$ cat config.mk
export PLATFORM = ihp-sg13g2
export DESIGN_NAME = render_shape_setup_flat
export DESIGN_NICKNAME = d
export VERILOG_FILES = /design/src/rtl/render_shape_setup_if.sv /design/src/rtl/render_shape_setup.sv /design/src/flat_wrapper.sv
export SDC_FILE = /design/constraint.sdc
export NUM_CORES = 2
export LEC_CHECK = 0
export BUFFER_PORTS_ARGS = -buffer_cell sg13g2_buf_2
export CORE_UTILIZATION = 53
export DETAILED_ROUTE_END_ITERATION = 10
export PLACE_DENSITY = 0.78
export REMOVE_ABC_BUFFERS = 1
export SLEW_MARGIN = 20
export SYNTH_ARGS = -nofsm -noshare
export SYNTH_HDL_FRONTEND = slang
export SYNTH_SLANG_ARGS = --single-unit
$ cat constraint.sdc
create_clock -name clk -period 5.5 [get_ports clk]
set_input_delay 1.1 -clock clk [delete_from_list [all_inputs] [get_ports clk]]
set_output_delay 1.1 -clock clk [all_outputs]
set_load 0.005 [all_outputs]
$ cat src/rtl/render_shape_setup_if.sv
// Pose-table write port of render_shape_setup: the game/CPU side is the master.
// A pose is written on the rising edge where cfg_valid && cfg_ready; cfg_ready is low only while a computation runs.
interface render_shape_setup_if #(
    parameter int N_SHAPES   = 7,
    parameter int INT_BITS   = 12,
    parameter int ANGLE_BITS = 6
);
    localparam int IDX_W = (N_SHAPES > 1) ? $clog2(N_SHAPES) : 1;

    logic                  cfg_valid;
    logic                  cfg_ready;
    logic [IDX_W-1:0]      cfg_idx;
    logic [INT_BITS-1:0]   cfg_px;
    logic [INT_BITS-1:0]   cfg_py;
    logic [ANGLE_BITS-1:0] cfg_angle;
    logic [INT_BITS-1:0]   cfg_ty;
    logic [INT_BITS-1:0]   cfg_size;

    modport master (
        output cfg_valid, cfg_idx, cfg_px, cfg_py, cfg_angle, cfg_ty, cfg_size,
        input  cfg_ready
    );

    modport slave (
        input  cfg_valid, cfg_idx, cfg_px, cfg_py, cfg_angle, cfg_ty, cfg_size,
        output cfg_ready
    );
endinterface

$ cat src/rtl/render_shape_setup.sv
// Per-frame parameter generator for the shape rasterisers: pose table in, double-buffered
// sin/cos/ix/iy bank out, computed during vblank with a single shared multiplier.
module render_shape_setup #(
    parameter int N_SHAPES       = 7,
    parameter int ANGLE_BITS     = 6,
    parameter int INT_BITS       = 12,
    parameter int FLOAT_BITS     = 24,
    parameter int FLOAT_DCM_BITS = 12
) (
    input  logic                           clk,
    input  logic                           rst_n,
    render_shape_setup_if.slave            cfg,
    input  logic                           start,
    input  logic                           newframe,
    output logic                           busy,
    output logic                           done,
    output logic [N_SHAPES*INT_BITS-1:0]   out_ty,
    output logic [N_SHAPES*INT_BITS-1:0]   out_size,
    output logic [N_SHAPES*FLOAT_BITS-1:0] out_sin,
    output logic [N_SHAPES*FLOAT_BITS-1:0] out_cos,
    output logic [N_SHAPES*FLOAT_BITS-1:0] out_ix,
    output logic [N_SHAPES*FLOAT_BITS-1:0] out_iy,
    output logic [2:0]                     dbg_state
);
    localparam int IDX_W  = (N_SHAPES > 1) ? $clog2(N_SHAPES) : 1;
    localparam int ONE    = 1 << FLOAT_DCM_BITS;
    localparam int QW     = ANGLE_BITS - 2;
    localparam int QMAX   = 1 << QW;
    localparam int PROD_W = INT_BITS + 1 + FLOAT_BITS;
    localparam int ACC_W  = PROD_W + 1;
    localparam logic [IDX_W-1:0] LAST = IDX_W'(N_SHAPES - 1);

    typedef enum logic [2:0] {
        S_IDLE  = 3'd0,
        S_LOAD  = 3'd1,
        S_MUL0  = 3'd2,
        S_MUL1  = 3'd3,
        S_MUL2  = 3'd4,
        S_MUL3  = 3'd5,
        S_WRITE = 3'd6
    } state_t;

    state_t state_q, state_d;
    logic   load_en, last_write, start_acc, swap;

    logic [IDX_W-1:0] k_q;
    logic             pending_valid, done_q;

    logic [INT_BITS-1:0]   sh_px    [N_SHAPES];
    logic [INT_BITS-1:0]   sh_py    [N_SHAPES];
    logic [ANGLE_BITS-1:0] sh_angle [N_SHAPES];
    logic [INT_BITS-1:0]   sh_ty    [N_SHAPES];
    logic [INT_BITS-1:0]   sh_size  [N_SHAPES];

    logic [INT_BITS-1:0]   pend_ty   [N_SHAPES];
    logic [INT_BITS-1:0]   pend_size [N_SHAPES];
    logic [FLOAT_BITS-1:0] pend_sin  [N_SHAPES];
    logic [FLOAT_BITS-1:0] pend_cos  [N_SHAPES];
    logic [FLOAT_BITS-1:0] pend_ix   [N_SHAPES];
    logic [FLOAT_BITS-1:0] pend_iy   [N_SHAPES];

    logic [INT_BITS-1:0]   act_ty   [N_SHAPES];
    logic [INT_BITS-1:0]   act_size [N_SHAPES];
    logic [FLOAT_BITS-1:0] act_sin  [N_SHAPES];
    logic [FLOAT_BITS-1:0] act_cos  [N_SHAPES];
    logic [FLOAT_BITS-1:0] act_ix   [N_SHAPES];
    logic [FLOAT_BITS-1:0] act_iy   [N_SHAPES];

    logic [INT_BITS-1:0]   cur_px, cur_py, cur_ty, cur_size;
    logic [FLOAT_BITS-1:0] cur_sin, cur_cos;
    logic signed [ACC_W-1:0] acc_x, acc_y;

    // Quarter-wave table round(sin(k*2pi/64) * 4096); entries assume 6 angle bits and 12 fraction bits.
    function automatic logic [FLOAT_BITS-1:0] quarter(input logic [QW:0] i);
        int v;
        case (int'(i))
            0:       v = 0;
            1:       v = 401;
            2:       v = 799;
            3:       v = 1189;
            4:       v = 1567;
            5:       v = 1931;
            6:       v = 2276;
            7:       v = 2598;
            8:       v = 2896;
            9:       v = 3166;
            10:      v = 3406;
            11:      v = 3612;
            12:      v = 3784;
            13:      v = 3920;
            14:      v = 4017;
            15:      v = 4076;
            default: v = ONE;
        endcase
        return FLOAT_BITS'(v);
    endfunction

    // ---------------- FSM ----------------
    assign busy           = (state_q != S_IDLE);
    assign cfg.cfg_ready  = !busy;
    assign done           = done_q;
    assign dbg_state      = state_q;
    assign start_acc      = (state_q == S_IDLE) && start;
    // A bank finished this cycle is not swappable until done has dropped.
    assign swap           = newframe && pending_valid && !done_q;

    always_ff @(posedge clk or negedge rst_n) begin
        if (!rst_n) state_q <= S_IDLE;
        else        state_q <= state_d;
    end

    // The IDLE cycle that accepts start doubles as the LOAD of shape 0.
    always_comb begin
        state_d    = state_q;
        load_en    = 1'b0;
        last_write = 1'b0;
        case (state_q)
            S_IDLE: begin
                if (start) begin
                    load_en = 1'b1;
                    state_d = S_MUL0;
                end
            end
            S_LOAD: begin
                load_en = 1'b1;
                state_d = S_MUL0;
            end
            S_MUL0:  state_d = S_MUL1;
            S_MUL1:  state_d = S_MUL2;
            S_MUL2:  state_d = S_MUL3;
            S_MUL3:  state_d = S_WRITE;
            S_WRITE: begin
                if (k_q == LAST) begin
                    last_write = 1'b1;
                    state_d    = S_IDLE;
                end else begin
                    state_d = S_LOAD;
                end
            end
            default: state_d = S_IDLE;
        endcase
    end

    // ---------------- trig lookup ----------------
    logic [ANGLE_BITS-1:0] ang;
    logic [1:0]            quad;
    logic [QW:0]           fine;
    logic [FLOAT_BITS-1:0] q_lo, q_hi, lut_sin, lut_cos;

    assign ang  = sh_angle[k_q];
    assign quad = ang[ANGLE_BITS-1 -: 2];
    assign fine = {1'b0, ang[QW-1:0]};
    assign q_lo = quarter(fine);
    assign q_hi = quarter((QW+1)'(QMAX) - fine);

    always_comb begin
        lut_sin = q_lo;
        lut_cos = q_hi;
        case (quad)
            2'd0: begin lut_sin = q_lo;  lut_cos = q_hi;  end
            2'd1: begin lut_sin = q_hi;  lut_cos = -q_lo; end
            2'd2: begin lut_sin = -q_lo; lut_cos = -q_hi; end
            default: begin lut_sin = -q_hi; lut_cos = q_lo; end
        endcase
    end

    // ---------------- shared multiplier ----------------
    logic [INT_BITS-1:0]     mul_a;
    logic [FLOAT_BITS-1:0]   mul_b;
    logic signed [PROD_W-1:0] a_ext, b_ext, prod;
    logic signed [ACC_W-1:0]  prod_ext;

    assign mul_a    = (state_q == S_MUL0 || state_q == S_MUL2) ? cur_px  : cur_py;
    assign mul_b    = (state_q == S_MUL0 || state_q == S_MUL3) ? cur_cos : cur_sin;
    assign a_ext    = {{(FLOAT_BITS+1){1'b0}}, mul_a};
    assign b_ext    = {{(INT_BITS+1){mul_b[FLOAT_BITS-1]}}, mul_b};
    assign prod     = a_ext * b_ext;
    assign prod_ext = {prod[PROD_W-1], prod};

    logic unused_acc_hi;
    assign unused_acc_hi = ^{acc_x[ACC_W-1:FLOAT_BITS], acc_y[ACC_W-1:FLOAT_BITS]};

    // ---------------- pose table ----------------
    always_ff @(posedge clk or negedge rst_n) begin
        if (!rst_n) begin
            for (int i = 0; i < N_SHAPES; i++) begin
                sh_px[i] <= '0; sh_py[i] <= '0; sh_angle[i] <= '0;
                sh_ty[i] <= '0; sh_size[i] <= '0;
            end
        end else if (cfg.cfg_valid && cfg.cfg_ready && (int'(cfg.cfg_idx) < N_SHAPES)) begin
            sh_px[cfg.cfg_idx]    <= cfg.cfg_px;
            sh_py[cfg.cfg_idx]    <= cfg.cfg_py;
            sh_angle[cfg.cfg_idx] <= cfg.cfg_angle;
            sh_ty[cfg.cfg_idx]    <= cfg.cfg_ty;
            sh_size[cfg.cfg_idx]  <= cfg.cfg_size;
        end
    end

    // ---------------- per-shape datapath ----------------
    always_ff @(posedge clk or negedge rst_n) begin
        if (!rst_n) begin
            k_q <= '0; cur_px <= '0; cur_py <= '0; cur_ty <= '0; cur_size <= '0;
            cur_sin <= '0; cur_cos <= '0; acc_x <= '0; acc_y <= '0;
            done_q <= 1'b0; pending_valid <= 1'b0;
        end else begin
            done_q <= last_write;
            if (last_write)                pending_valid <= 1'b1;
            else if (start_acc || swap)    pending_valid <= 1'b0;

            if (load_en) begin
                cur_px   <= sh_px[k_q];
                cur_py   <= sh_py[k_q];
                cur_ty   <= sh_ty[k_q];
                cur_size <= sh_size[k_q];
                cur_sin  <= lut_sin;
                cur_cos  <= lut_cos;
            end
            case (state_q)
                S_MUL0:  acc_x <= -prod_ext;
                S_MUL1:  acc_x <= acc_x + prod_ext;
                S_MUL2:  acc_y <= -prod_ext;
                S_MUL3:  acc_y <= acc_y - prod_ext;
                S_WRITE: k_q   <= last_write ? '0 : k_q + 1'b1;
                default: ;
            endcase
        end
    end

    // ---------------- pending / active banks ----------------
    always_ff @(posedge clk or negedge rst_n) begin
        if (!rst_n) begin
            for (int i = 0; i < N_SHAPES; i++) begin
                pend_ty[i] <= '0; pend_size[i] <= '0; pend_sin[i] <= '0;
                pend_cos[i] <= '0; pend_ix[i] <= '0; pend_iy[i] <= '0;
                act_ty[i] <= '0; act_size[i] <= '0; act_sin[i] <= '0;
                act_cos[i] <= '0; act_ix[i] <= '0; act_iy[i] <= '0;
            end
        end else begin
            if (state_q == S_WRITE) begin
                pend_ty[k_q]   <= cur_ty;
                pend_size[k_q] <= cur_size;
                pend_sin[k_q]  <= cur_sin;
                pend_cos[k_q]  <= cur_cos;
                pend_ix[k_q]   <= acc_x[FLOAT_BITS-1:0];
                pend_iy[k_q]   <= acc_y[FLOAT_BITS-1:0];
            end
            if (swap) begin
                for (int i = 0; i < N_SHAPES; i++) begin
                    act_ty[i] <= pend_ty[i]; act_size[i] <= pend_size[i];
                    act_sin[i] <= pend_sin[i]; act_cos[i] <= pend_cos[i];
                    act_ix[i] <= pend_ix[i]; act_iy[i] <= pend_iy[i];
                end
            end
        end
    end

    for (genvar g = 0; g < N_SHAPES; g++) begin : g_out
        assign out_ty[g*INT_BITS +: INT_BITS]       = act_ty[g];
        assign out_size[g*INT_BITS +: INT_BITS]     = act_size[g];
        assign out_sin[g*FLOAT_BITS +: FLOAT_BITS]  = act_sin[g];
        assign out_cos[g*FLOAT_BITS +: FLOAT_BITS]  = act_cos[g];
        assign out_ix[g*FLOAT_BITS +: FLOAT_BITS]   = act_ix[g];
        assign out_iy[g*FLOAT_BITS +: FLOAT_BITS]   = act_iy[g];
    end
endmodule
$ cat src/flat_wrapper.sv
// flat-port wrapper written by rule: the top's interface ports become plain ports
module render_shape_setup_flat 
#(
    parameter int N_SHAPES       = 7,
    parameter int ANGLE_BITS     = 6,
    parameter int INT_BITS       = 12,
    parameter int FLOAT_BITS     = 24,
    parameter int FLOAT_DCM_BITS = 12
)
  (clk, rst_n, start, newframe, busy, done, out_ty, out_size, out_sin, out_cos, out_ix, out_iy, dbg_state, cfg_cfg_valid, cfg_cfg_idx, cfg_cfg_px, cfg_cfg_py, cfg_cfg_angle, cfg_cfg_ty, cfg_cfg_size, cfg_cfg_ready);
  render_shape_setup_if #(.N_SHAPES(N_SHAPES), .INT_BITS(INT_BITS), .ANGLE_BITS(ANGLE_BITS)) cfg_i ();
  input  logic clk;
  input  logic rst_n;
  input  logic start;
  input  logic newframe;
  output logic busy;
  output logic done;
  output logic [N_SHAPES*INT_BITS-1:0] out_ty;
  output logic [N_SHAPES*INT_BITS-1:0] out_size;
  output logic [N_SHAPES*FLOAT_BITS-1:0] out_sin;
  output logic [N_SHAPES*FLOAT_BITS-1:0] out_cos;
  output logic [N_SHAPES*FLOAT_BITS-1:0] out_ix;
  output logic [N_SHAPES*FLOAT_BITS-1:0] out_iy;
  output logic [2:0] dbg_state;
  input wire logic [$bits(cfg_i.cfg_valid)-1:0] cfg_cfg_valid;
  input wire logic [$bits(cfg_i.cfg_idx)-1:0] cfg_cfg_idx;
  input wire logic [$bits(cfg_i.cfg_px)-1:0] cfg_cfg_px;
  input wire logic [$bits(cfg_i.cfg_py)-1:0] cfg_cfg_py;
  input wire logic [$bits(cfg_i.cfg_angle)-1:0] cfg_cfg_angle;
  input wire logic [$bits(cfg_i.cfg_ty)-1:0] cfg_cfg_ty;
  input wire logic [$bits(cfg_i.cfg_size)-1:0] cfg_cfg_size;
  output wire logic [$bits(cfg_i.cfg_ready)-1:0] cfg_cfg_ready;
  assign cfg_i.cfg_valid = cfg_cfg_valid;
  assign cfg_i.cfg_idx = cfg_cfg_idx;
  assign cfg_i.cfg_px = cfg_cfg_px;
  assign cfg_i.cfg_py = cfg_cfg_py;
  assign cfg_i.cfg_angle = cfg_cfg_angle;
  assign cfg_i.cfg_ty = cfg_cfg_ty;
  assign cfg_i.cfg_size = cfg_cfg_size;
  assign cfg_cfg_ready = cfg_i.cfg_ready;
  render_shape_setup #(.N_SHAPES(N_SHAPES), .ANGLE_BITS(ANGLE_BITS), .INT_BITS(INT_BITS), .FLOAT_BITS(FLOAT_BITS), .FLOAT_DCM_BITS(FLOAT_DCM_BITS)) u_core (.clk(clk), .rst_n(rst_n), .cfg(cfg_i), .start(start), .newframe(newframe), .busy(busy), .done(done), .out_ty(out_ty), .out_size(out_size), .out_sin(out_sin), .out_cos(out_cos), .out_ix(out_ix), .out_iy(out_iy), .dbg_state(dbg_state));
endmodule
$ cat ihp-sg13g2_excerpts/config.mk
# Excerpt of ihp-sg13g2/config.mk
# A value set with ?= is a default, which the design's own settings replace.
export DONT_USE_CELLS += \
sg13g2_lgcp_1 \
sg13g2_sighold \
sg13g2_slgcp_1 \
sg13g2_dfrbp_2
export IO_PLACER_V ?= Metal2
export IO_PLACER_H ?= Metal3
export CORE_MARGIN ?= 17.5
export PLACE_DENSITY ?= 0.65
export MIN_ROUTING_LAYER    ?= Metal2
export MAX_ROUTING_LAYER    ?= Metal5
$ cat ihp-sg13g2_excerpts/tech.lef
# Excerpt of ihp-sg13g2/lef/sg13g2_tech.lef
LAYER Metal1
  TYPE ROUTING ;
  DIRECTION HORIZONTAL ;
  PITCH 0.42 ;
  WIDTH 0.16 ;
END Metal1
LAYER Metal2
  TYPE ROUTING ;
  DIRECTION VERTICAL ;
  PITCH 0.48 ;
  WIDTH 0.20 ;
END Metal2
LAYER Metal3
  TYPE ROUTING ;
  DIRECTION HORIZONTAL ;
  PITCH 0.42 ;
  WIDTH 0.20 ;
END Metal3
LAYER Metal4
  TYPE ROUTING ;
  DIRECTION VERTICAL ;
  PITCH 0.48 ;
  WIDTH 0.20 ;
END Metal4
LAYER Metal5
  TYPE ROUTING ;
  DIRECTION HORIZONTAL ;
  PITCH 0.42 ;
  WIDTH 0.20 ;
END Metal5
# Excerpt of ihp-sg13g2/lef/sg13g2_stdcell.lef
SITE CoreSite
  CLASS CORE ;
  SIZE 0.48 BY 3.78 ;
END CoreSite
$ cat ihp-sg13g2_excerpts/setRC.tcl
# Excerpt of ihp-sg13g2/setRC.tcl
# Resistance in kohm and capacitance in pF, per um of wire. Final timing uses extracted values instead.
set_layer_rc -layer Metal2 -resistance 2.53519E-03 -capacitance 1.69121E-04
set_layer_rc -layer Metal3 -resistance 1.54329E-03 -capacitance 1.82832E-04
set_layer_rc -layer Metal4 -resistance 6.31424E-04 -capacitance 1.66454E-04
set_layer_rc -layer Metal5 -resistance 6.84051E-04 -capacitance 8.57431E-05
set_wire_rc -signal -resistance 2.07259E-03 -capacitance 1.73072E-04
set_wire_rc -clock -resistance 2.48603E-03 -capacitance 1.44812E-04
$ cat ihp-sg13g2_excerpts/cells.lib
/* An excerpt, not the whole library; the values are those that the flow read. Cells: for some kinds
   of gate, the type with the most total area after synthesis. It also covers part of the worst
   setup path after synthesis. Some of that path's arcs have their delay table, in full. Where
   several tables fit an arc's edges, the slowest sets its delay; tables that set no delay on this
   path are left out. Everything else is left out. */
/* ihp-sg13g2/lib/sg13g2_stdcell_typ_1p20V_25C.lib */
library (sg13g2_stdcell_typ_1p20V_25C) {
  delay_model : table_lookup;
  capacitive_load_unit (1,pf);
  leakage_power_unit : "1pW";
  time_unit : "1ns";
  voltage_unit : "1V";
  nom_temperature : 25;
  nom_voltage : 1.2;
  operating_conditions (sg13g2_stdcell_typ_1p20V_25C) {
    process : 1;
    temperature : 25;
    voltage : 1.2;
  }
  lu_table_template (TIMING_DELAY_7x7ds1) {
    variable_1 : input_net_transition;
    variable_2 : total_output_net_capacitance;
  }
  cell (sg13g2_a221oi_1) {
    area : 14.5152;
    pin (Y) {
      direction : "output";
      function : "!((A1*A2)+(B1*B2)+C1)";
      max_capacitance : 0.3;
      timing () {
        related_pin : "B1";
        timing_sense : negative_unate;
        timing_type : combinational;
        when : "(A1 * !A2 * B2 * !C1)";
        cell_rise (TIMING_DELAY_7x7ds1) {
          index_1 ("0.0186, 0.0966, 0.174, 0.3294, 0.6408, 1.263, 2.5074");
          index_2 ("0.001, 0.0234, 0.039, 0.0648, 0.108, 0.18, 0.3");
          values ( \
            "0.0954356, 0.296232, 0.433787, 0.660945, 1.04095, 1.67418, 2.72955", \
            "0.122105, 0.32595, 0.464102, 0.691878, 1.0722, 1.70558, 2.76193", \
            "0.141586, 0.351917, 0.490416, 0.718543, 1.0994, 1.73289, 2.78956", \
            "0.169938, 0.40228, 0.54362, 0.772564, 1.15366, 1.78748, 2.84372", \
            "0.207464, 0.48954, 0.64349, 0.881386, 1.26593, 1.90095, 2.95675", \
            "0.254606, 0.618826, 0.801697, 1.06937, 1.4767, 2.12261, 3.17955", \
            "0.323366, 0.80188, 1.03714, 1.36095, 1.83484, 2.5348, 3.6255" \
          );
        }
      }
    }
    pin (A1) {
      direction : "input";
      capacitance : 0.00296655;
      rise_capacitance : 0.00294125;
      fall_capacitance : 0.00299185;
    }
    pin (A2) {
      direction : "input";
      capacitance : 0.00300247;
      rise_capacitance : 0.00305076;
      fall_capacitance : 0.00295419;
    }
    pin (B1) {
      direction : "input";
      capacitance : 0.00292453;
      rise_capacitance : 0.00291621;
      fall_capacitance : 0.00293285;
    }
    pin (B2) {
      direction : "input";
      capacitance : 0.00302059;
      rise_capacitance : 0.00308525;
      fall_capacitance : 0.00295594;
    }
    pin (C1) {
      direction : "input";
      capacitance : 0.0028559;
      rise_capacitance : 0.00293337;
      fall_capacitance : 0.00277843;
    }
  }
  cell (sg13g2_buf_1) {
    area : 7.2576;
    cell_leakage_power : 110.317;
    pin (X) {
      direction : "output";
      function : "A";
      max_capacitance : 0.3;
    }
    pin (A) {
      direction : "input";
      capacitance : 0.00226339;
      rise_capacitance : 0.00229273;
      fall_capacitance : 0.00223405;
    }
  }
  cell (sg13g2_dfrbpq_1) {
    area : 48.9888;
    cell_leakage_power : 510.516;
    pin (Q) {
      direction : "output";
      function : "IQ";
      max_capacitance : 0.3;
    }
    pin (CLK) {
      direction : "input";
      capacitance : 0.00276968;
      rise_capacitance : 0.00296935;
      fall_capacitance : 0.00253673;
    }
    pin (D) {
      direction : "input";
      capacitance : 0.00141962;
      rise_capacitance : 0.00140953;
      fall_capacitance : 0.00142972;
    }
    pin (RESET_B) {
      direction : "input";
      capacitance : 0.00508666;
      rise_capacitance : 0.00509659;
      fall_capacitance : 0.00507838;
    }
    ff (IQ,IQN) {
      clear : "RESET_B'";
      clocked_on : "CLK";
      next_state : "D";
    }
  }
  cell (sg13g2_mux2_1) {
    area : 18.144;
    cell_leakage_power : 246.339;
    pin (X) {
      direction : "output";
      function : "(!S*A0)+(S*A1)";
      max_capacitance : 0.3;
    }
    pin (A0) {
      direction : "input";
      capacitance : 0.00278055;
      rise_capacitance : 0.00282301;
      fall_capacitance : 0.00273808;
    }
    pin (A1) {
      direction : "input";
      capacitance : 0.00288461;
      rise_capacitance : 0.0029269;
      fall_capacitance : 0.00284232;
    }
    pin (S) {
      direction : "input";
      capacitance : 0.00505031;
      rise_capacitance : 0.00509659;
      fall_capacitance : 0.00500403;
    }
  }
  cell (sg13g2_o21ai_1) {
    area : 9.072;
    cell_leakage_power : 126.64;
    pin (Y) {
      direction : "output";
      function : "!((A1+A2)*B1)";
      max_capacitance : 0.3;
      timing () {
        related_pin : "A2";
        timing_sense : negative_unate;
        timing_type : combinational;
        cell_fall (TIMING_DELAY_7x7ds1) {
          index_1 ("0.0186, 0.0966, 0.174, 0.3294, 0.6408, 1.263, 2.5074");
          index_2 ("0.001, 0.0234, 0.039, 0.0648, 0.108, 0.18, 0.3");
          values ( \
            "0.0393224, 0.133673, 0.19786, 0.304057, 0.481726, 0.777599, 1.27088", \
            "0.0625656, 0.168741, 0.233757, 0.340186, 0.518086, 0.81456, 1.30742", \
            "0.0752713, 0.197652, 0.26575, 0.373535, 0.551716, 0.848064, 1.34173", \
            "0.0903018, 0.244209, 0.320506, 0.435625, 0.617644, 0.914489, 1.40805", \
            "0.105905, 0.314431, 0.408094, 0.540585, 0.739224, 1.04678, 1.54334", \
            "0.119384, 0.412472, 0.536391, 0.703169, 0.938571, 1.28172, 1.80436", \
            "0.127418, 0.532428, 0.707497, 0.935265, 1.23622, 1.65535, 2.25106" \
          );
        }
      }
    }
    pin (A1) {
      direction : "input";
      capacitance : 0.00337155;
      rise_capacitance : 0.00346418;
      fall_capacitance : 0.00327892;
    }
    pin (A2) {
      direction : "input";
      capacitance : 0.0033406;
      rise_capacitance : 0.00352754;
      fall_capacitance : 0.00315366;
    }
    pin (B1) {
      direction : "input";
      capacitance : 0.00320963;
      rise_capacitance : 0.00329962;
      fall_capacitance : 0.00311964;
    }
  }
}
## After elaboration in Yosys (flattened, before gate mapping)

Memories as Yosys holds them, arrays and structs flattened.
Index checks and enable logic that the tools add are counted.

| word-level totals | value |
|---|---|
| bits in registers | 2238 |
| ROM bits | 384 |
| bits of input ports | 62 |
| output and inout port bits | 846 |
| logic and storage cells | 227 |
| memories kept | 2 |

Memories:

| memory | depth | bits a word | read ports | clocked after memory_dff | write ports | RTL line | RTL |
|---|---|---|---|---|---|---|---|
| (no name shown) | 16 | 12 | 1 | 0 | 0 | render_shape_setup.sv:76 | `case (int'(i))` |
| (no name shown) | 16 | 12 | 1 | 0 | 0 | render_shape_setup.sv:76 |  |

| cells by class | value |
|---|---|
| $add $sub $neg | 7 |
| multiply operators | 1 |
| magnitude comparators | 5 |
| equality and inequality tests | 10 |
| muxes and demuxes | 51 |
| bitwise operators | 2 |
| reduce and logical (&&, ||, !) cells | 18 |

Operator list:

| cell | number |
|---|---|
| $bwmux 168 | 4 |
| $bwmux 84 | 6 |
| $pmux 38 s2 | 2 |
| $bmux 12 s3 | 4 |
| $pmux 24 s3 | 2 |
| $mux 12 | 11 |
| $demux 12 s3 | 2 |
| $demux 24 s3 | 1 |
| $mux 24 | 3 |
| $neg 24->24 | 2 |
| $bwmux 42 | 1 |
| $add 38x37->38 | 1 |
| $neg 37->38 | 1 |
| $sub 38x37->38 | 1 |
| $mul 13x24->37 | 1 |
| $pmux 3 s7 | 1 |
| $bmux 6 s3 | 1 |
| $demux 6 s3 | 1 |
| $mux 6 | 3 |
| $eq 3x3->1 const B | 4 |
| $ge 4x4->1 const B | 2 |
| $lt 4x1->1 const B | 2 |
| $not 3->4 | 2 |
| $logic_and 1x1->1 | 7 |
| other kinds (17) | 29 |

## Depth between registers and ports, before layout

An unclocked memory read counts as a cell.

| depth | value |
|---|---|
| depth in word-level cells | 9 |
| depth in mapped cells | 47 |
| gate-level depth less buffers | 32 |

## Worst setup path after synthesis

Ideal clock, no wire load.

| timing path | value |
|---|---|
| path type | flip-flop to flip-flop |
| from | register u_core.state_q[2], in the netlist u_core.dbg_state[2] |
| to | register u_core.acc_y[23] |
| library setup time | 0.139 ns |
| data arrival time | 5.007 ns |
| data required time | 5.361 ns |
| path slack | 0.355 ns |
| stages on the path, launching flop included | 42 |
| path buffers | 9 |
| clock period less this slack | 5.145 ns |
| cell sequence | dfrbpq_1 buf_4 nor2b_1 buf_4 mux2_1 buf_2 mux2_1 buf_2 buf_2 xnor2_1 a221oi_1 xor2_1 and2_1 buf_1 xnor2_1 xor2_1 buf_2 a21oi_1 [6 not listed] nand4_1 nand4_1 buf_2 o21ai_1 a221oi_1 buf_2 o21ai_1 a22oi_1 o21ai_1 a22oi_1 a221oi_1 nand3b_1 a21oi_2 a221oi_1 nor3_1 xnor2_1 mux2_1 a221oi_1 |

| on the way | value |
|---|---|
| cells in the longest elaborated chain, start to end | 6 |
| elaborated cells on any way between the ends | 12 |
| those cells by class | add/sub (2); mul (1); eq/ne (3); mux (3); reduce/logical (3) |

Ends and longest elaborated chain:

| element | RTL line | RTL |
|---|---|---|
| start, declared | render_shape_setup.sv:43 | `state_t state_q, state_d;` |
| start signal, assigned | render_shape_setup.sv:109 | `else state_q <= state_d;` |
| $eq 3x2->1, or another cell as far along | render_shape_setup.sv:173, render_shape_setup.sv:174 |  |
| $logic_or 1x1->1, on equally long branches | render_shape_setup.sv:173, render_shape_setup.sv:174 |  |
| $mux 12 / $mux 24 (equally long branches) | render_shape_setup.sv:173, render_shape_setup.sv:174 |  |
| $mul 13x24->37 | render_shape_setup.sv:177 | `assign prod = a_ext * b_ext;` |
| $sub 38x37->38 / $neg 37->38 (equally long branches) | render_shape_setup.sv:222, render_shape_setup.sv:221 |  |
| $pmux 38 s2 | render_shape_setup.sv:218 | `case (state_q)` |
| end signal, assigned | render_shape_setup.sv:221 | `S_MUL2: acc_y <= -prod_ext;` |
| end signal, assigned | render_shape_setup.sv:222 | `S_MUL3: acc_y <= acc_y - prod_ext;` |
| end, declared | render_shape_setup.sv:71 | `logic signed [ACC_W-1:0] acc_x, acc_y;` |

Parallel ways exist; a longest one is shown, timed or not.
A chain may end at the register's enable or synchronous reset.

## Final worst setup path

Same ends and word-level chain as after synthesis.

## The excerpt's cells in the synthesized netlist

Instances and area:

| library cell | number | area of all instances (µm²) |
|---|---|---|
| dfrbpq_1 | 1910 | 93568.6 |
| mux2_1 | 1868 | 33893.0 |
| buf_1 | 874 | 6343.1 |
| o21ai_1 | 440 | 3991.7 |
| a221oi_1 | 117 | 1698.3 |
| types not in the excerpt (29) | 2526 | 25008.6 |
| total | 7735 | 164503.3 |

## Cell delays on the worst setup path before layout

Ideal clock, no wire load.

| launch | value |
|---|---|
| path type | flip-flop to flip-flop |
| clock arrival at the launching flip-flop | 0.0000 ns |

Arc by arc:

| library cell | arc | edges | input transition (ns) | fanout | load capacitance (pF) | cell delay (ns) | output arrival (ns) |
|---|---|---|---|---|---|---|---|
| dfrbpq_1 | CLK->Q | rise->rise | 0.0000 | 2 | 0.0089 | 0.1702 | 0.1702 |
| buf_4 | A->X | rise->rise | 0.0473 | 3 | 0.0140 | 0.0969 | 0.2671 |
| nor2b_1 | B_N->Y | rise->rise | 0.0326 | 1 | 0.0039 | 0.0947 | 0.3618 |
| buf_4 | A->X | rise->rise | 0.0526 | 9 | 0.0302 | 0.1130 | 0.4748 |
| mux2_1 | A1->X | rise->rise | 0.0479 | 1 | 0.0027 | 0.0918 | 0.5666 |
| buf_2 | A->X | rise->rise | 0.0318 | 6 | 0.0306 | 0.1078 | 0.6744 |
| mux2_1 | S->X | rise->fall | 0.0728 | 1 | 0.0026 | 0.1664 | 0.8409 |
| buf_2 | A->X | fall->fall | 0.0342 | 5 | 0.0137 | 0.0854 | 0.9263 |
| buf_2 | A->X | fall->fall | 0.0346 | 10 | 0.0336 | 0.1125 | 1.0388 |
| xnor2_1 | B->Y | fall->fall | 0.0632 | 2 | 0.0059 | 0.1104 | 1.1493 |
| a221oi_1 | B1->Y | fall->rise | 0.0573 | 2 | 0.0084 | 0.1752 | 1.3244 |
| xor2_1 | B->X | rise->rise | 0.1744 | 4 | 0.0164 | 0.2177 | 1.5421 |
| [18 not listed] | - | - | - | - | - | - | - |
| o21ai_1 | A1->Y | rise->fall | 0.0414 | 3 | 0.0088 | 0.0879 | 3.7284 |
| a22oi_1 | B1->Y | fall->rise | 0.0720 | 2 | 0.0059 | 0.1075 | 3.8360 |
| o21ai_1 | A2->Y | rise->fall | 0.0953 | 2 | 0.0058 | 0.0850 | 3.9210 |
| a22oi_1 | B1->Y | fall->rise | 0.0675 | 3 | 0.0089 | 0.1242 | 4.0452 |
| a221oi_1 | C1->Y | rise->fall | 0.1187 | 1 | 0.0022 | 0.0583 | 4.1036 |
| nand3b_1 | A_N->Y | fall->fall | 0.0766 | 1 | 0.0060 | 0.1303 | 4.2339 |
| a21oi_2 | A2->Y | fall->rise | 0.0792 | 5 | 0.0174 | 0.1222 | 4.3561 |
| a221oi_1 | A2->Y | rise->fall | 0.1008 | 1 | 0.0030 | 0.0993 | 4.4554 |
| nor3_1 | A->Y | fall->rise | 0.0760 | 1 | 0.0051 | 0.1323 | 4.5877 |
| xnor2_1 | B->Y | rise->rise | 0.1103 | 1 | 0.0051 | 0.1166 | 4.7043 |
| mux2_1 | S->X | rise->fall | 0.0871 | 1 | 0.0030 | 0.1737 | 4.8780 |
| a221oi_1 | A2->Y | fall->rise | 0.0355 | 1 | 0.0014 | 0.1288 | 5.0068 |

| at the end point | value |
|---|---|
| data arrival time | 5.0068 ns |
| data required time | 5.3614 ns |
| path slack | 0.3546 ns |

==> run metrics <==
# port buffers=907; min-delay src=u_core.cur_px[0]; Slew @ Worst Pin=0.950 ns; # H-tree levels=6; via count=66722; Core Box Area=0.309 mm^2; Layout area overhead=17.3%; Slew Limit Fails=0; nets=9591; vias in the first global route=66713; clk sink count=1910; GRT Util Overall=12.9%; max-cap violation count=0; Final Skew=0.0190 ns; largest net degree at the start of global routing=17; layout cell share with drive strength beyond 1=16.2%; worst reg2reg path startpoint=u_core.dbg_state[2]; final total power=48.9 mW; worst hold path type=reg2reg; ANT nets after route=0; Area contributors post-synth=dfrbpq_1 57%, mux2_1 21%, buf_1 3.9%, o21ai_1 2.4%, xnor2_1 2.2%; boundary pin count=908; Placer Congestion=0.587; minimum clock period=5.63 ns; Critical Path AT=5.93 ns; initial antenna violation count=3; violated checks=fanout limit, setup timing; CTS tree=built; combinational share of power=29.6%; Critical-path top delay cell=dfrbpq_2; Iter 0 DRT Violations=5173; max-fanout violation count=1; Vias/cell=6.99; #FFs+latches synth=1910; total routed wirelength=370000 um; Clock Power Share=27.1%; CTS clk-pin slew, worst paths=0.03 ns; total CTS buffers=320; clock latency at the later pin of the worst-skew pair=0.46 ns; CTS Buffer Depth=4; Setup TNS=-0.304 ns; Worst VDD drop=10.8 mV; crit-path most repeated cell=o21ai_1; CP Class=reg2reg; top-area cell type share of the netlist area=56.9%; endpoints failing setup=4; most common flop cell mapped by yosys=dfrbpq_1; cell taking the most area after synthesis=dfrbpq_1; Power Dens Cells=253 mW/mm^2; Mapped Cells=7735; CP Max Fanout=6; tap cells=0; Setup crit start=u_core.dbg_state[2]; DRC Markers=0; post-route worst setup slack=-0.128 ns; total die area=0.351 mm^2; syn avg cell area=21.3 um^2; Initial Util=53.2%; Rows=147; distinct cell type count of the synthesized netlist=34; global route overflow=0; Largest stage delay, worst path=0.22 ns; YS warnings=1; Leakage=8920 nW; crit end category=flip-flop; hold violation total from the final report=0; area of the mapped netlist=0.165 mm^2; Slew HR=62.1%; Sw Pwr=13.4 mW; Metal3 wire len=161000 um; Die W=592 um; period utilization=102%; WP data required=5.80 ns; Metal4 wire length=18800 um; highest metal used=Metal5; first-pass GRT wire length=537000 um; First-pass DRT Iterations=5; DRT Metal2 WL=189000 um; CP Launch Type=flip-flop; register area share after synthesis=56.9%; switching share of power=27.4%; DR WL/cell=38.7 um; Internal=35.4 mW; unrepaired setup endpoints after global routing=yes; fmax=178 MHz; sequential group share of total power=43.3%; CTS Root Cell=buf_16; Die Height=592 um; outcome=finished, violations left; post-detail-place hpwl=280000 um
[cell usage in the layout (no fill, tap or decap), drive strengths merged, types with 12 or more instances in the layout]
master / synthesis / routed
mux4: 14 / 14
and3: 12 / 12
and2: 78 / 78
a221oi: 117 / 117
nand4: 50 / 50
nand2: 431 / 431
inv: 118 / 120
a21o: 66 / 66
nor3: 97 / 97
xnor2: 246 / 246
dfrbpq: 1910 / 1910
buf: 982 / 2791
nor2b: 76 / 76
a21oi: 297 / 297
mux2: 1868 / 1868
xor2: 81 / 81
nand3b: 35 / 35
nor4: 32 / 32
a22oi: 221 / 221
nor2: 277 / 277
or2: 51 / 51
or3: 31 / 31
nand3: 134 / 134
nand2b: 58 / 58
o21ai: 440 / 440
[synth_stat cells, types with 31 or more instances]
cell type	number
dfrbpq_1	1910
mux2_1	1868
buf_1	874
o21ai_1	440
nand2_1	428
a21oi_1	291
nor2_1	275
xnor2_1	246
a22oi_1	221
nand3_1	134
inv_1	118
a221oi_1	117
nor3_1	97
xor2_1	81
and2_1	78
nor2b_1	76
a21o_1	66
buf_2	62
nand2b_1	58
or2_1	51
nand4_1	50
nand3b_1	35
buf_4	33
or3_1	31
[registers in the layout (all words and copies together), names as in the netlist, 98 cells and up]
signal           cells
u_core.pend_cos     98
u_core.out_cos      98
u_core.pend_ix     168
u_core.out_sin      98
u_core.out_iy      168
u_core.out_ix      168
u_core.pend_sin     98
u_core.pend_iy     168
[power groups by stage]
stage,Clock [mW],Sequential [mW],Combinational [mW]
3_5_place_dp,0,21.3,13.2
2_1_floorplan,0,21.2,8.52
5_1_grt,13.7,21.2,15.7
6_report,13.2,21.1,14.5
3_3_place_gp,0,21.2,12.8
4_1_cts,13.2,21.1,13.4
[what timing repair did]
item / in CTS / in global routing
hold buffers: 0 / 0
cloned: 0 / 0
setup endpoints to repair: 4 / 14
gates resized for setup: 12 / 163
setup buffers: 26 / 185
pin swaps: 24 / 192
[layout make-up]
class                      instances  area (um^2)
fill                           13714       116000
sequential                      1910        93600
multi-input combinational       4725        62900
timing repair buffer            2454        20500
clock buffer                     337        15300
inverter                         118          642
antenna                            3         16.3
clock inverter                     2         10.9
[per-layer routing]
metal	up-vias	GRT usage [%]
Metal1	32067	-
Metal5	-	0.0825
Metal4	123	0.662
Metal2	31859	31.4
Metal3	2673	20.6
[metrics by stage]
stage | worst slack (ns) | std cells | area (um^2) | utilization (%) | hold slack, ns
after floorplan | -18.96 | 6753 | 157000 | - | 0.263
after global placement | -0.0967 | 8999 | 175000 | 56.7 | 0.280
after detailed placement | -0.213 | 8999 | 175000 | 56.7 | 0.287
after CTS | -0.0169 | 9364 | 191000 | 61.7 | 0.237
after global routing | -0.389 | 9549 | 193000 | 62.4 | 0.224
final | -0.128 | 9549 | 193000 | 62.4 | 0.292
[cells by family (layout without fill, tap and decap cells)]
family | Yosys count | after routing | share of synthesized area, %
simple gates | 1375 | 1375 | 7.16
flops | 1910 | 1910 | 56.9
buf+inv | 1100 | 2911 | 5.07
xor+xnor | 327 | 327 | 2.89
mux | 1882 | 1882 | 20.9
other cells | 0 | 3 | 0
compound gates | 1141 | 1141 | 7.08
[path summary, 6_finish.rpt]
check                                       end  slack, ns  cells past startpoint
min reg2reg                    u_core.cur_px[0]       0.29                      2
min                            u_core.cur_px[0]       0.29                      2
max in group asynchronous  u_core.pend_size[38]       2.90                      8
min in group asynchronous     u_core.cur_cos[6]       1.17                      2
max                            u_core.acc_y[23]      -0.13                     41
max reg2reg                    u_core.acc_y[23]      -0.13                     41
[worst max-delay path: cells and delay by family, from the launching register on]
| family | cells | cell delay (ns) |
|---|---|---|
| compound gates | 18 | 2.39 |
| buf+inv | 10 | 1.09 |
| simple gates | 7 | 0.88 |
| xor+xnor | 5 | 0.70 |
| flops | 1 | 0.22 |
| mux | 1 | 0.18 |
Power figures use the tool's default switching activity.
